[src/rtl/param_sync_fifo_if.sv]
// param_sync_fifo_if: handshake/status bundle for param_sync_fifo.
//   D/Wr/Rd      producer/consumer requests (driven by master)
//   Q/QValid     registered read data and its one-cycle valid
//   Full/Empty   occupancy status, Err sticky misuse flag
//   Level        occupancy 0..DEPTH, only when FIFO_LEVEL_EN is defined
// Modports: slave = FIFO side, master = user side.
interface param_sync_fifo_if #(
  parameter int WIDTH = 8,
  parameter int DEPTH = 16
);
  localparam int AW = $clog2(DEPTH);

  logic [WIDTH-1:0] D;
  logic             Wr;
  logic             Rd;
  logic [WIDTH-1:0] Q;
  logic             QValid;
  logic             Full;
  logic             Empty;
  logic             Err;
`ifdef FIFO_LEVEL_EN
  logic [AW:0]      Level;

  modport slave  (input D, Wr, Rd, output Q, QValid, Full, Empty, Err, Level);
  modport master (output D, Wr, Rd, input Q, QValid, Full, Empty, Err, Level);
`else
  modport slave  (input D, Wr, Rd, output Q, QValid, Full, Empty, Err);
  modport master (output D, Wr, Rd, input Q, QValid, Full, Empty, Err);
`endif
endinterface

[src/rtl/param_sync_fifo.sv]
// param_sync_fifo: single-clock FIFO of DEPTH x WIDTH words.
//   Clk   rising-edge clock
//   Rst   synchronous active-high reset (wins over Wr/Rd)
//   bus   param_sync_fifo_if.slave: D/Wr/Rd in, Q/QValid/Full/Empty/Err
//         out, plus Level when FIFO_LEVEL_EN is defined.
// Optional feature macro: FIFO_LEVEL_EN (exposes occupancy on bus.Level).
// Pointers carry one extra MSB so full and empty are distinguishable
// when the index bits match.
module param_sync_fifo #(
  parameter int WIDTH = 8,
  parameter int DEPTH = 16,
  localparam int AW   = $clog2(DEPTH)
) (
  input  logic                Clk,
  input  logic                Rst,
  param_sync_fifo_if.slave    bus
);

  localparam logic [AW:0] PTR_ONE = {{AW{1'b0}}, 1'b1};

  logic [WIDTH-1:0] mem [DEPTH];
  logic [AW:0]      wp, rp;
  logic [WIDTH-1:0] q_r;
  logic             qv_r, err_r;
  logic             full, empty, wr_ok, rd_ok;

  assign empty = (wp == rp);
  assign full  = (wp[AW-1:0] == rp[AW-1:0]) && (wp[AW] != rp[AW]);

  // Acceptance uses the pre-edge flags only: no write-through on full,
  // no bypass on empty.
  assign wr_ok = bus.Wr && !full;
  assign rd_ok = bus.Rd && !empty;

  // Storage is never cleared; reset only blocks the write.
  always_ff @(posedge Clk) begin
    if (!Rst && wr_ok) mem[wp[AW-1:0]] <= bus.D;
  end

  always_ff @(posedge Clk) begin
    if (Rst) begin
      wp    <= '0;
      rp    <= '0;
      q_r   <= '0;
      qv_r  <= 1'b0;
      err_r <= 1'b0;
    end else begin
      if (wr_ok) wp <= wp + PTR_ONE;
      if (rd_ok) begin
        rp  <= rp + PTR_ONE;
        q_r <= mem[rp[AW-1:0]];
      end
      qv_r <= rd_ok;
      if ((bus.Wr && full) || (bus.Rd && empty)) err_r <= 1'b1;
    end
  end

  assign bus.Q      = q_r;
  assign bus.QValid = qv_r;
  assign bus.Full   = full;
  assign bus.Empty  = empty;
  assign bus.Err    = err_r;
`ifdef FIFO_LEVEL_EN
  // Modulo 2*DEPTH difference of the registered pointers.
  assign bus.Level  = wp - rp;
`endif

endmodule

[src/flat_wrapper.sv]
// flat-port wrapper written by rule: the top's interface ports become plain ports
module param_sync_fifo_flat 
#(
  parameter int WIDTH = 8,
  parameter int DEPTH = 16,
  localparam int AW   = $clog2(DEPTH)
)
  (Clk, Rst, bus_D, bus_Wr, bus_Rd, bus_Q, bus_QValid, bus_Full, bus_Empty, bus_Err);
  param_sync_fifo_if #(.WIDTH(WIDTH), .DEPTH(DEPTH)) bus_i ();
  input  logic Clk;
  input  logic Rst;
  input wire logic [$bits(bus_i.D)-1:0] bus_D;
  input wire logic [$bits(bus_i.Wr)-1:0] bus_Wr;
  input wire logic [$bits(bus_i.Rd)-1:0] bus_Rd;
  output wire logic [$bits(bus_i.Q)-1:0] bus_Q;
  output wire logic [$bits(bus_i.QValid)-1:0] bus_QValid;
  output wire logic [$bits(bus_i.Full)-1:0] bus_Full;
  output wire logic [$bits(bus_i.Empty)-1:0] bus_Empty;
  output wire logic [$bits(bus_i.Err)-1:0] bus_Err;
  assign bus_i.D = bus_D;
  assign bus_i.Wr = bus_Wr;
  assign bus_i.Rd = bus_Rd;
  assign bus_Q = bus_i.Q;
  assign bus_QValid = bus_i.QValid;
  assign bus_Full = bus_i.Full;
  assign bus_Empty = bus_i.Empty;
  assign bus_Err = bus_i.Err;
  param_sync_fifo #(.WIDTH(WIDTH), .DEPTH(DEPTH)) u_core (.Clk(Clk), .Rst(Rst), .bus(bus_i));
endmodule
[config.mk]
export PLATFORM = ihp-sg13g2
export DESIGN_NAME = param_sync_fifo_flat
export DESIGN_NICKNAME = d
export VERILOG_FILES = /design/src/rtl/param_sync_fifo_if.sv /design/src/rtl/param_sync_fifo.sv /design/src/flat_wrapper.sv
export SDC_FILE = /design/constraint.sdc
export NUM_CORES = 1
export LEC_CHECK = 0
export BUFFER_PORTS_ARGS = -buffer_cell sg13g2_buf_2
export CORE_ASPECT_RATIO = 0.5
export CORE_MARGIN = 25
export CORE_UTILIZATION = 30
export CTS_CLUSTER_DIAMETER = 30
export DETAILED_ROUTE_END_ITERATION = 10
export GPL_TIMING_DRIVEN = 0
export PLACE_DENSITY_LB_ADDON = 0.12
export SYNTH_ARGS = -nofsm -noshare
export SYNTH_HDL_FRONTEND = slang
export SYNTH_SLANG_ARGS = --single-unit
[constraint.sdc]
create_clock -name Clk -period 2.2 [get_ports Clk]
set_clock_uncertainty 0.2 [all_clocks]
set_input_delay 0.44 -clock Clk [delete_from_list [all_inputs] [get_ports Clk]]
set_output_delay 0.44 -clock Clk [all_outputs]
set_load 0.05 [all_outputs]
# == Word level (Yosys, flattened, before mapping) ==
# Memory sizes are Yosys's and may differ from the RTL's. A register that Yosys moved wholly into a read port is not among the register bits.
# Index checks and enable logic that the tools add are counted.
# totals
ram_bits,128
register_bits,12
rom_bits,0
elab_cells,22
n_memories,1
latchBits,0
inputBits,12
output_inout_bits,12
# mem_list
memory,depth,width,rd,rd_ports_with_merged_regs,wr,line,rtl
u_core.mem,16,8,1,1,1,param_sync_fifo.sv:21,logic [WIDTH-1:0] mem [DEPTH];
# classes
order_cmp,0
reduce_logical,10
n_eq_ne,3
n_shift,0
div,0
mux,2
add_sub_neg,2
n_bitwise,0
n_mul,0
# ops
cell,n
$add 5x1->5 const B,2
$logic_and 1x1->1,6
$eq 5x5->1,1
$eq 4x4->1,1
$logic_not 1->1,3
$mux 1,2
$logic_or 1x1->1,1
$ne 1x1->1,1

# == Logic depth before layout (Yosys ltp) ==
# Gate-level depths: netlist of the first run.
# depth
ltp_word,7
mapped_depth,9

# == Least setup slack after synthesis of the first run ==
# OpenSTA, ideal clock, no wires.
# synth_path
path_type,input port to flip-flop
from,input port bus_Wr
to,memory u_core.mem[8][0]
path_slack_ns,0.543
t_arrival_ns,1.334
required_ns,1.878
setup_ns,0.122
cell_stages,7
path_buffers,2
path_cell_list,buf_1 inv_1 nor2_1 nand3b_1 nor4_1 buf_4 mux2_1
# synth_via
elab_chain_cells,4
# synth_lines
item,line,rtl
from (decl),flat_wrapper.sv:13,input wire logic [$bits(bus_i.Wr)-1:0] bus_Wr;
$logic_and 1x1->1,param_sync_fifo.sv:32,assign wr_ok = bus.Wr && !full;
$logic_and 1x1->1,param_sync_fifo.sv:37,if (!Rst && wr_ok) mem[wp[AW-1:0]] <= bus.D;
$mux 1,param_sync_fifo.sv:37,
$mux 1 (not written as such),param_sync_fifo.sv:37,
to (decl),param_sync_fifo.sv:21,
# No other way between the ends.

# == Worst setup path after layout of the first run ==
# layout_path
from,register u_core.wp[0]
to,output port bus_Full
# layout_via
elab_chain_cells,2
# layout_lines
item,line,rtl
from (decl),param_sync_fifo.sv:22,"logic [AW:0] wp, rp;"
from (signal assigned),param_sync_fifo.sv:48,if (wr_ok) wp <= wp + PTR_ONE;
$eq 4x4->1,param_sync_fifo.sv:28,assign full = (wp[AW-1:0] == rp[AW-1:0]) && (wp[AW] != rp[AW]);
$logic_and 1x1->1,param_sync_fifo.sv:28,
to (decl),flat_wrapper.sv:17,output wire logic [$bits(bus_i.Full)-1:0] bus_Full;
# No other way between the ends.

==> metrics.md, run 1 <==
| Metric | Value |
|---|---|
| Area growth, synth to finish | `28.92%` |
| Max-fanout violation count | `1` |
| All-layer global routing usage | `0.05319` |
| Xor and xnor area share after synthesis | `0.01125` |
| Routed length per placed instance | `36.67 um` |
| Site row count | `38` |
| Metal4 routed WL | `around 200 um` |
| Pwr per Cell Area | `between 500 and 600 nW/um^2` |
| RePlAce Congestion | `0.4604` |
| Worst Path Max Fanout | `8` |
| Period minus WS final | `between 2 and 2.5 ns` |
| Startpoint Class | `flip-flop` |
| Peak Freq | `0.4921 GHz` |
| Post-synth top flop | `dfrbpq_1` |
| Number of global-route vias before repair | `4,638` |
| Core area | `42,060 sq um` |
| Combinational family with the most area after synthesis | `multiplexers` |
| Mux contribution to synthesized area | `0.3121` |
| Nets@finish | `724` |
| RSZ-0062 raised after global routing | `no` |
| Mapped cell area | `12,910 sq um` |
| # IOs | `24` |
| TNS Setup | `0 ns` |
| Final hold vios | `0` |
| Post-synthesis cell count | `roughly 470` |
| Crit path DAT | `1.39 ns` |
| CTS Buffer Depth | `3` |
| GRT overflow | `0` |
| Final ANT Viol Nets | `0` |
| Reported max-cap violation count | `0` |
| TritonCTS Buffers | `49` |
| Clock network latency to the later pin of the worst-skew pair | `0.29 ns` |
| Simple-gate share of the synthesized area | `0.05146` |
| Count of final setup violators | `0` |
| Vias per cell | `between 5 and 6` |
| Pre-antenna DRT Iters | `4` |
| Post-synthesis register bit count | `~150` |
| Util after Layout | `0.3956` |
| Routed length on Metal2 | `~13 mm` |
| Tapcells | `0` |
| Worst-margin pin slew | `0.5544 ns` |
| Share of layout cells above drive strength 1 | `0.1399` |
| HPWL Detailed | `around 18 mm` |
| Post-synthesis compound-gate area fraction | `0.009560` |
| Nature of the critical path endpoint | `output port` |
| Drt first-iter violations | `136` |
| Final WL | `26.48 mm` |
| Final Max Slew Viols | `0` |
| Failing checks | `max-fanout violations` |
| Post-Syn Area per Cell | `27.23 sq um` |
| Root cell of the clock tree | `buf_16` |
| Routed wl Metal3 | `~13 mm` |
| Die ar. | `67,520 sq um` |
| Hold Crit Class | `flip-flop to flip-flop` |
| Final worst-path cycle share | `0.9237` |
| Leakage Power | `1722 nW` |
| Start-to-end type of the worst setup path | `flip-flop to output port` |
| Chip Height | `196.7 um` |
| Worst VDD drop | `0.005026 V` |
| Die Wd | `about 340 um` |
| CTS tree | `built` |
| Starting Density | `0.3069` |
| Netlist cell types | `31` |
| CTS H-Tree Depth | `5` |
| Inserted Diodes | `0` |
| Synth warn | `1` |
| First-pass GRT wire length | `38.41 mm` |
| Sink Count | `148` |
| # DRC | `0` |
| Largest net degree at the start of global routing | `17` |
| Post-CTS Hold Buffers | `0` |
| Seq/Total Area, Yosys | `0.5618` |
| CTS clk-pin slew, worst paths | `0.02 ns` |
| Critical Path RT | `about 1.6 ns` |
| IO Port Bufs | `13` |
| Outcome | `finished, violations left` |
| Headroom to the max-slew limit | `0.7789` |
| Initial antenna violation count | `0` |
| Vias after detailed routing | `4,176` |
## logic make-up (layout without fill, tap and decap cells)
family / after synthesis / count (layout)
multiplexers: 178 / 178
flip-flops: 148 / 148
AND/OR/NAND/NOR: 66 / 66
buffers and inverters: 58 / 159
AO/OA/AOI/OAI: 13 / 13
XOR/XNOR: 10 / 10
other: 1 / 148
## cell usage after synthesis (3+ instances only)
cell type,n,share of area
buf_2,6,0.0042
buf_1,29,0.016
a21oi_1,8,0.0056
or2_1,3,0.0021
nor3_2,4,0.0051
nand2_1,6,0.0034
xnor2_1,5,0.0056
nor2_1,9,0.0051
or3_1,5,0.0049
mux4_1,40,0.12
nand3_1,3,0.0021
nor4_1,5,0.0042
mux2_1,138,0.19
dfrbpq_1,148,0.56
nand2b_1,5,0.0035
buf_8,8,0.015
o21ai_1,4,0.0028
nand3b_1,4,0.0039
nor2b_1,12,0.0084
xor2_1,5,0.0056
buf_4,11,0.012
nand4_1,4,0.0034
## cells in the final DEF, fill, tap and decap left out, drive strengths merged
cell / Yosys / final
nand2: 7 / 7
nand2b: 5 / 5
nor2b: 12 / 12
and2: 2 / 2
or2: 3 / 3
xor2: 5 / 5
nand3b: 4 / 4
nor3: 6 / 6
nand3: 3 / 3
nor2: 9 / 9
or3: 5 / 5
tiehi: 1 / 148
o21ai: 4 / 4
nor4: 6 / 6
inv: 3 / 15
mux2: 138 / 138
nand4: 4 / 4
dfrbpq: 148 / 148
buf: 55 / 144
mux4: 40 / 40
a21oi: 9 / 9
xnor2: 5 / 5
## registers in the layout, indices dropped and copies added (netlist names)
signal,count
u_core.bus.Err,1
u_core.bus.Q,8
u_core.bus.QValid,1
u_core.mem,128
u_core.rp,5
u_core.wp,5
## through the flow
stage          cells  total power [mW]  setup WS [ns]  hold WS, ns  cell area [sq um]
3_3_place_gp     634             4.664         0.2482      0.07891              14090
3_5_place_dp     658             4.681        -0.3361      0.08400              14260
4_1_cts          722             9.100        0.03174      0.09087              16610
2_1_floorplan    621             4.502         0.5433      0.09849              13970
6_report         722             9.046         0.1678      0.08420              16640
5_1_grt          722             9.293        0.04245       0.1167              16640
## worst max-delay path: stages (launching register included)
cell	delay (ns)
dfrbpq_1	0.17
buf_4	0.09
buf_4	0.11
xor2_1	0.08
nor4_2	0.15
nand2_2	0.06
buf_4	0.10
inv_8	0.03
buf_8	0.08
buf_16	0.07
buf_8	0.08
buf_8	0.09
## final timing paths
kind / from / to / slack, ns / depth (start not counted)
min: u_core.bus.Err$_SDFFE_PP0P_ / u_core.bus.Err$_SDFFE_PP0P_ / 0.08 / 2
max reg2reg: u_core.rp[1]$_SDFFE_PP0P_ / u_core.bus.Q[3]$_SDFFE_PP0P_ / 0.22 / 7
min reg2reg: u_core.bus.Err$_SDFFE_PP0P_ / u_core.bus.Err$_SDFFE_PP0P_ / 0.08 / 2
max: u_core.wp[0]$_SDFFE_PP0P_ / bus_Full / 0.17 / 11
## report_power, final
group	total [mW]	internal (mW)	switching, mW
clock network	4.40	3.24	1.16
registers	3.99	3.92	0.0646
logic	0.663	0.363	0.300
total	9.05	7.52	1.52
## routing by layer
metal,track usage,up-vias,part of all wire
Metal1,-,2228,-
Metal2,0.1151,1917,0.49
Metal3,0.09880,31,0.50
Metal4,0,0,0.0074
Metal5,0,-,0
## timing repair
| action | 4_1_cts | 5_1_grt |
|---|---|---|
| setup buffers | 3 | 0 |
| cloned | 0 | 0 |
| setup endpoints to repair | 40 | 7 |
| gates resized for setup | 7 | 4 |
| pin swaps | 2 | 1 |
## layout make-up
cell class / count / area, sq um
fill: 2464 / 25420
sequential: 148 / 7250
multi-input combinational: 267 / 4961
clock buffer: 49 / 2223
tie: 148 / 1074
buffer: 55 / 658.6
timing repair buffer: 40 / 377.4
clock inverter: 12 / 65.32
inverter: 3 / 29.03
(Power assumes the default switching activity.)
==> run 2: changes to the inputs <==
--- a/config.mk
+++ b/config.mk
@@ -12,7 +12,7 @@
 export CTS_CLUSTER_DIAMETER = 30
 export DETAILED_ROUTE_END_ITERATION = 10
 export GPL_TIMING_DRIVEN = 0
-export PLACE_DENSITY_LB_ADDON = 0.12
+export PLACE_DENSITY = 0.5
 export SYNTH_ARGS = -nofsm -noshare
 export SYNTH_HDL_FRONTEND = slang
 export SYNTH_SLANG_ARGS = --single-unit
==> constraint.sdc (replaced) <==
create_clock -name Clk -period 2.2 [get_ports Clk]
set_clock_uncertainty 0.2 [all_clocks]
set_input_delay 0.33 -clock Clk [delete_from_list [all_inputs] [get_ports Clk]]
set_output_delay 0.33 -clock Clk [all_outputs]
set_load 0.05 [all_outputs]
==> run 2 against run 1 <==
The flow still finishes with violations (max-fanout violations). Cell count did not move. Cell area fell by 0.14%. First-iteration DRC count rose by 46%. Routed wire length fell by 1.9%. Flip-flop and latch count did not move. Die area did not move. Critical path depth did not move. Maximum frequency fell by 2.5%. Utilization fell by 0.056 points. Setup slack got worse by 0.052 ns. Largest cell class unchanged.
==> metrics.md, run 2 (synthesis gave the netlist of run 1 again) <==
| Metric | Value |
|---|---|
| Period minus WS final | `2.084 ns` |
| Failing checks | `max-fanout violations` |
| Hold path depth | `2` |
| Max-fanout violation count | `1` |
| Post-CTS Hold Buffers | `0` |
| Clock network latency to the later pin of the worst-skew pair | `0.29 ns` |
| CTS Buffer Depth | `3` |
| Outcome | `finished, violations left` |
| Area growth, synth to finish | `28.74%` |
| Die ar. | `~68,000 sq um` |
| R2R Path Start | `u_core.rp[1]$_SDFFE_PP0P_` |
| Drt first-iter violations | `just under 200` |
| Tapcells | `0` |
| CP max-delay cell | `nor4_2` |
| Hold EP | `u_core.bus.Err$_SDFFE_PP0P_` |
| Largest net degree at the start of global routing | `17` |
| All-layer global routing usage | `0.05193` |
| # IOs | `24` |
| Sink Count | `148` |
| Routed length per placed instance | `35.97 um` |
| Die Wd | `between 300 and 400 um` |
| Nature of the critical path endpoint | `output port` |
| Startpoint Class | `flip-flop` |
| Root cell of the clock tree | `buf_16` |
| Total power | `9.037 mW` |
| HPWL Detailed | `17.50 mm` |
| Largest register FFs | `128` |
| Critical Path RT | `1.67 ns` |
| # DRC | `0` |
| Pre-CTS setup slack | `-0.2381 ns` |
| Nets@finish | `between 700 and 800` |
| Chip Height | `196.7 um` |
| Share of layout cells above drive strength 1 | `0.1399` |
| Final ANT Viol Nets | `0` |
| Initial antenna violation count | `0` |
| Critical path cell sequence | `buf_4 -> buf_2 -> xor2_1 -> nor4_2 -> nand2_2 -> buf_4 -> inv_8 -> buf_4 -> buf_16 -> buf_4 -> buf_8` |
| Final WL | `between 20 and 30 mm` |
| GRT overflow | `0` |
| Number of global-route vias before repair | `4,647` |
| Inserted Diodes | `0` |
| Crit path DAT | `1.55 ns` |
| CP peak stage delay | `0.18 ns` |
| Pwr per Cell Area | `about 540 nW/um^2` |
| CTS clk-pin slew, worst paths | `0.02 ns` |
| Final worst-path cycle share | `0.9473` |
| Peak Freq | `approximately 0.48 GHz` |
| FF-to-FF End | `u_core.bus.Q[5]$_SDFFE_PP0P_` |
| Hold Crit Class | `flip-flop to flip-flop` |
| IO Port Bufs | `13` |
| Most frequent cells in the layout | `148 x dfrbpq_1, 148 x tiehi, 138 x mux2_1` |
| Site row count | `38` |
| Starting Density | `0.3069` |
| Worst VDD drop | `around 0.0041 V` |
| Pre-antenna DRT Iters | `4` |
| CP most frequent cell | `buf_4` |
| Hold_sp | `u_core.bus.Err$_SDFFE_PP0P_` |
| FF-to-FF path depth | `7` |
| CTS tree | `built` |
| Core area | `42,060 sq um` |
| R2R setup slack | `0.18 ns` |
| Final Max Slew Viols | `0` |
| CP top delay family | `buffers and inverters` |
| Vias per cell | `about 5.8` |
| Count of final setup violators | `0` |
| TritonCTS Buffers | `49` |
| First-pass GRT wire length | `around 38 mm` |
| Worst Path Max Fanout | `8` |
| Headroom to the max-slew limit | `0.7866` |
| Final hold vios | `0` |
| Worst setup margin | `0.1160 ns` |
| Leakage Power | `about 1700 nW` |
| Reported max-cap violation count | `0` |
| RSZ-0062 raised after global routing | `no` |
| Vias after detailed routing | `4,156` |
| Start-to-end type of the worst setup path | `flip-flop to output port` |
| CTS H-Tree Depth | `5` |
| CP Buf/Inv Count | `8` |
| RePlAce Congestion | `0.4578` |
| Worst-margin pin slew | `between 0.5 and 0.6 ns` |
[run 2: through the flow]
step                instances  area [sq um]  utilization  setup TNS (ns)  hold slack [ns]
finish                    722         16610       0.3950               0          0.08896
global route              722         16610       0.3950               0           0.1168
CTS                       722         16590       0.3945               0          0.08637
detailed placement        658         14260       0.3392          -5.921          0.08402
global placement          634         14090       0.3350               0          0.08411
floorplan                 621         13970            -               0          0.09849
[run 2: what timing repair did]
action                     4_1_cts  5_1_grt
setup endpoints to repair       42        7
gates resized for setup          4        4
pin swaps                        2        1
setup buffers                    3        0
[run 2: tightest hold or removal path, delay by kind of cell (launching register included)]
kind             cells  cell delay (ns)
AND/OR/NAND/NOR      1             0.03
flip-flops           1             0.18
AO/OA/AOI/OAI        1             0.04
[run 2: how the worst max path moves through the flow]
stage	from	endpoint	slack [ns]	cells after the start
floorplan	u_core.rp[1]$_SDFFE_PP0P_	u_core.mem[10][0]$_DFFE_PP_	0.65	9
global placement	u_core.rp[1]$_SDFFE_PP0P_	u_core.mem[15][7]$_DFFE_PP_	0.32	7
detailed placement	u_core.wp[0]$_SDFFE_PP0P_	bus_Full	-0.24	10
CTS	u_core.wp[0]$_SDFFE_PP0P_	bus_Full	0.007	11
global route	u_core.wp[0]$_SDFFE_PP0P_	bus_Full	0.003	11
finish	u_core.wp[0]$_SDFFE_PP0P_	bus_Full	0.12	11
[run 2: final cells by class]
type / instances / area [sq um]
Sequential cell: 148 / 7250
Clock buffer: 49 / 2223
Clock inverter: 12 / 65.32
Fill cell: 2470 / 25440
Timing Repair Buffer: 40 / 353.8
Buffer: 55 / 658.6
Multi-Input combinational cell: 267 / 4961
Inverter: 3 / 29.03
Tie cell: 148 / 1074
[run 2: power breakdown]
part | internal [mW] | switching, mW | total (mW)
clock network | 3.24 | 1.15 | 4.39
logic | 0.362 | 0.298 | 0.661
registers | 3.92 | 0.0663 | 3.99
total | 7.52 | 1.51 | 9.04
[run 2: routing by layer]
metal / vias to the layer above / wire (um) / global-route usage
Metal1: 2226 / - / -
Metal2: 1906 / 13270 / 0.1186
Metal3: 24 / 12550 / 0.09155
Metal4: 0 / 153 / 0
Metal5: - / 0 / 0
==> run 3: changes to the inputs <==
--- a/config.mk
+++ b/config.mk
@@ -5,14 +5,14 @@
 export SDC_FILE = /design/constraint.sdc
 export NUM_CORES = 1
 export LEC_CHECK = 0
-export BUFFER_PORTS_ARGS = -buffer_cell sg13g2_buf_2
+export BUFFER_PORTS_ARGS = -buffer_cell sg13g2_buf_4
 export CORE_ASPECT_RATIO = 0.5
 export CORE_MARGIN = 25
 export CORE_UTILIZATION = 30
 export CTS_CLUSTER_DIAMETER = 30
 export DETAILED_ROUTE_END_ITERATION = 10
 export GPL_TIMING_DRIVEN = 0
-export PLACE_DENSITY = 0.5
+export PLACE_DENSITY = 0.54
 export SYNTH_ARGS = -nofsm -noshare
 export SYNTH_HDL_FRONTEND = slang
 export SYNTH_SLANG_ARGS = --single-unit
==> run 3 against run 2 <==
The flow still finishes with violations (max-fanout violations). Routed wire length decreased by 3.5%. Power increased by 0.22%. Clock-buffer cell count unchanged. Die area unchanged. Combinational power increased by 2%. Highest routed layer unchanged.
==> metrics.md, run 3 (synthesis gave the netlist of run 1 again) <==
| Metric | Value |
|---|---|
| Final Max Slew Viols | `0` |
| Routed length per placed instance | `34.72 um` |
| Reported max-cap violation count | `0` |
| Headroom to the max-slew limit | `0.7992` |
| Crit path DAT | `1.52 ns` |
| HPWL Detailed | `17.25 mm` |
| Initial antenna violation count | `0` |
| Failing checks | `max-fanout violations` |
| Largest net degree at the start of global routing | `17` |
| Hold path depth | `2` |
| CTS clk-pin slew, worst paths | `0.02 ns` |
| # IOs | `24` |
| Max-fanout violation count | `1` |
| Die ar. | `67,520 sq um` |
| RSZ-0062 raised after global routing | `no` |
| Leakage Power | `1723 nW` |
| Drt first-iter violations | `160` |
| First-pass GRT wire length | `37.64 mm` |
| Final hold vios | `0` |
| Pre-antenna DRT Iters | `4` |
| Final ANT Viol Nets | `0` |
| Outcome | `finished, violations left` |
| Worst Path Max Fanout | `8` |
| Critical Path RT | `between 1.5 and 2 ns` |
| FF-to-FF End | `u_core.bus.Q[3]$_SDFFE_PP0P_` |
| Starting Density | `0.3069` |
| All-layer global routing usage | `0.05085` |
| Hold_sp | `u_core.bus.Err$_SDFFE_PP0P_` |
| TritonCTS Buffers | `around 50` |
| Inserted Diodes | `0` |
| Worst-margin pin slew | `0.5035 ns` |
| Final worst-path cycle share | `0.9328` |
| Die Wd | `343.3 um` |
| Period minus WS final | `2.052 ns` |
| Tapcells | `0` |
| Core area | `approximately 42,000 sq um` |
| FF-to-FF path depth | `7` |
| Number of global-route vias before repair | `4,612` |
| R2R setup slack | `about 0.26 ns` |
| Most frequent cells in the layout | `148 x dfrbpq_1, 148 x tiehi, 138 x mux2_1` |
| Share of layout cells above drive strength 1 | `0.1385` |
| Hold Crit Class | `flip-flop to flip-flop` |
| # DRC | `0` |
| Startpoint Class | `flip-flop` |
| Largest register FFs | `between 100 and 150` |
| Vias after detailed routing | `4,171` |
| Nature of the critical path endpoint | `output port` |
| Area after DPL | `14,340 sq um` |
| Critical path origin | `u_core.wp[0]$_SDFFE_PP0P_` |
| RePlAce Congestion | `0.4589` |
| Nets@finish | `724` |
| Worst VDD drop | `0.004744 V` |
| Fill cell count | `approximately 2,400` |
| Area growth, synth to finish | `29.23%` |
| Fin area | `roughly 17,000 sq um` |
| CTS Buffer Depth | `3` |
| GRT overflow | `0` |
| CTS H-Tree Depth | `5` |
| IO Port Bufs | `13` |
| Peak Freq | `0.4873 GHz` |
| Count of final setup violators | `0` |
| Start-to-end type of the worst setup path | `flip-flop to output port` |
| Total power | `9.057 mW` |
| Site row count | `38` |
| Pwr per Cell Area | `543.0 nW/um^2` |
| Hold EP | `u_core.bus.Err$_SDFFE_PP0P_` |
| CTS tree | `built` |
| Vias per cell | `5.777` |
| Sink Count | `between 100 and 150` |
| Clock network latency to the later pin of the worst-skew pair | `0.29 ns` |
| Root cell of the clock tree | `buf_16` |
| Chip Height | `196.7 um` |
| Final WL | `25.07 mm` |
| R2R Path Start | `u_core.rp[1]$_SDFFE_PP0P_` |
==> run 3: cell types whose count changed in the layout (fill, tap and decap cells not counted) <==
cell and change:
buf_2 -13, buf_4 +12, buf_1 +1
==> run 3: layout make-up <==
cell class / count / area, sq um / share of cell area
buffer: 55 / 658.6 / 0.03949
clock buffer: 49 / 2223 / 0.1333
clock inverter: 12 / 65.32 / 0.003916
inverter: 3 / 29.03 / 0.001741
multi-input combinational: 267 / 4961 / 0.2974
sequential: 148 / 7250 / 0.4347
tie: 148 / 1074 / 0.06440
timing repair buffer: 40 / 417.3 / 0.02502
==> run 3: worst max path at each step <==
stage / endpoint / slack, ns / cells past startpoint
after floorplan: u_core.mem[10][0]$_DFFE_PP_ / 0.65 / 9
after global placement: u_core.mem[15][0]$_DFFE_PP_ / 0.35 / 7
after detailed placement: bus_Full / -0.21 / 10
after CTS: bus_Full / 0.009 / 10
after global routing: bus_Full / 0.01 / 10
final: bus_Full / 0.15 / 10
==> run 3: where the power goes <==
group / switching, mW / internal [mW]
logic: 0.298 / 0.376
clock network: 1.15 / 3.24
registers: 0.0677 / 3.92
==> run 3: critical path, stage by stage, from the launching register on <==
cell      delay (ns)
dfrbpq_1        0.17
buf_4           0.08
buf_4           0.11
xor2_1          0.08
nor4_2          0.17
nand2_2         0.16
inv_8           0.04
buf_4           0.12
buf_16          0.08
buf_4           0.12
buf_8           0.10
==> run 3: routing by layer <==
metal	up-vias	GRT usage	wire, um
Metal5	-	0	0
Metal4	0	0.0006298	178
Metal3	30	0.08690	11710
Metal2	1910	0.1190	13170
Metal1	2231	-	-
==> run 3: per-stage QoR <==
stage	cells	utilization	hold slack, ns	setup WS [ns]	setup TNS [ns]
after floorplan	621	-	0.09849	0.6478	0
after global placement	634	0.3367	0.08792	0.3517	0
after detailed placement	658	0.3409	0.09751	-0.2059	-5.142
after CTS	721	0.3957	0.08636	0.008633	0
after global routing	722	0.3965	0.06849	0.01434	0
final	722	0.3965	0.1022	0.1478	0
==> run 3: repair_timing <==
item,in CTS,in global routing
setup buffers,2,1
hold buffers,0,0
endpoints found under the hold margin,0,0
pin swaps,2,2
setup endpoints to repair,34,2
resized for setup,3,5
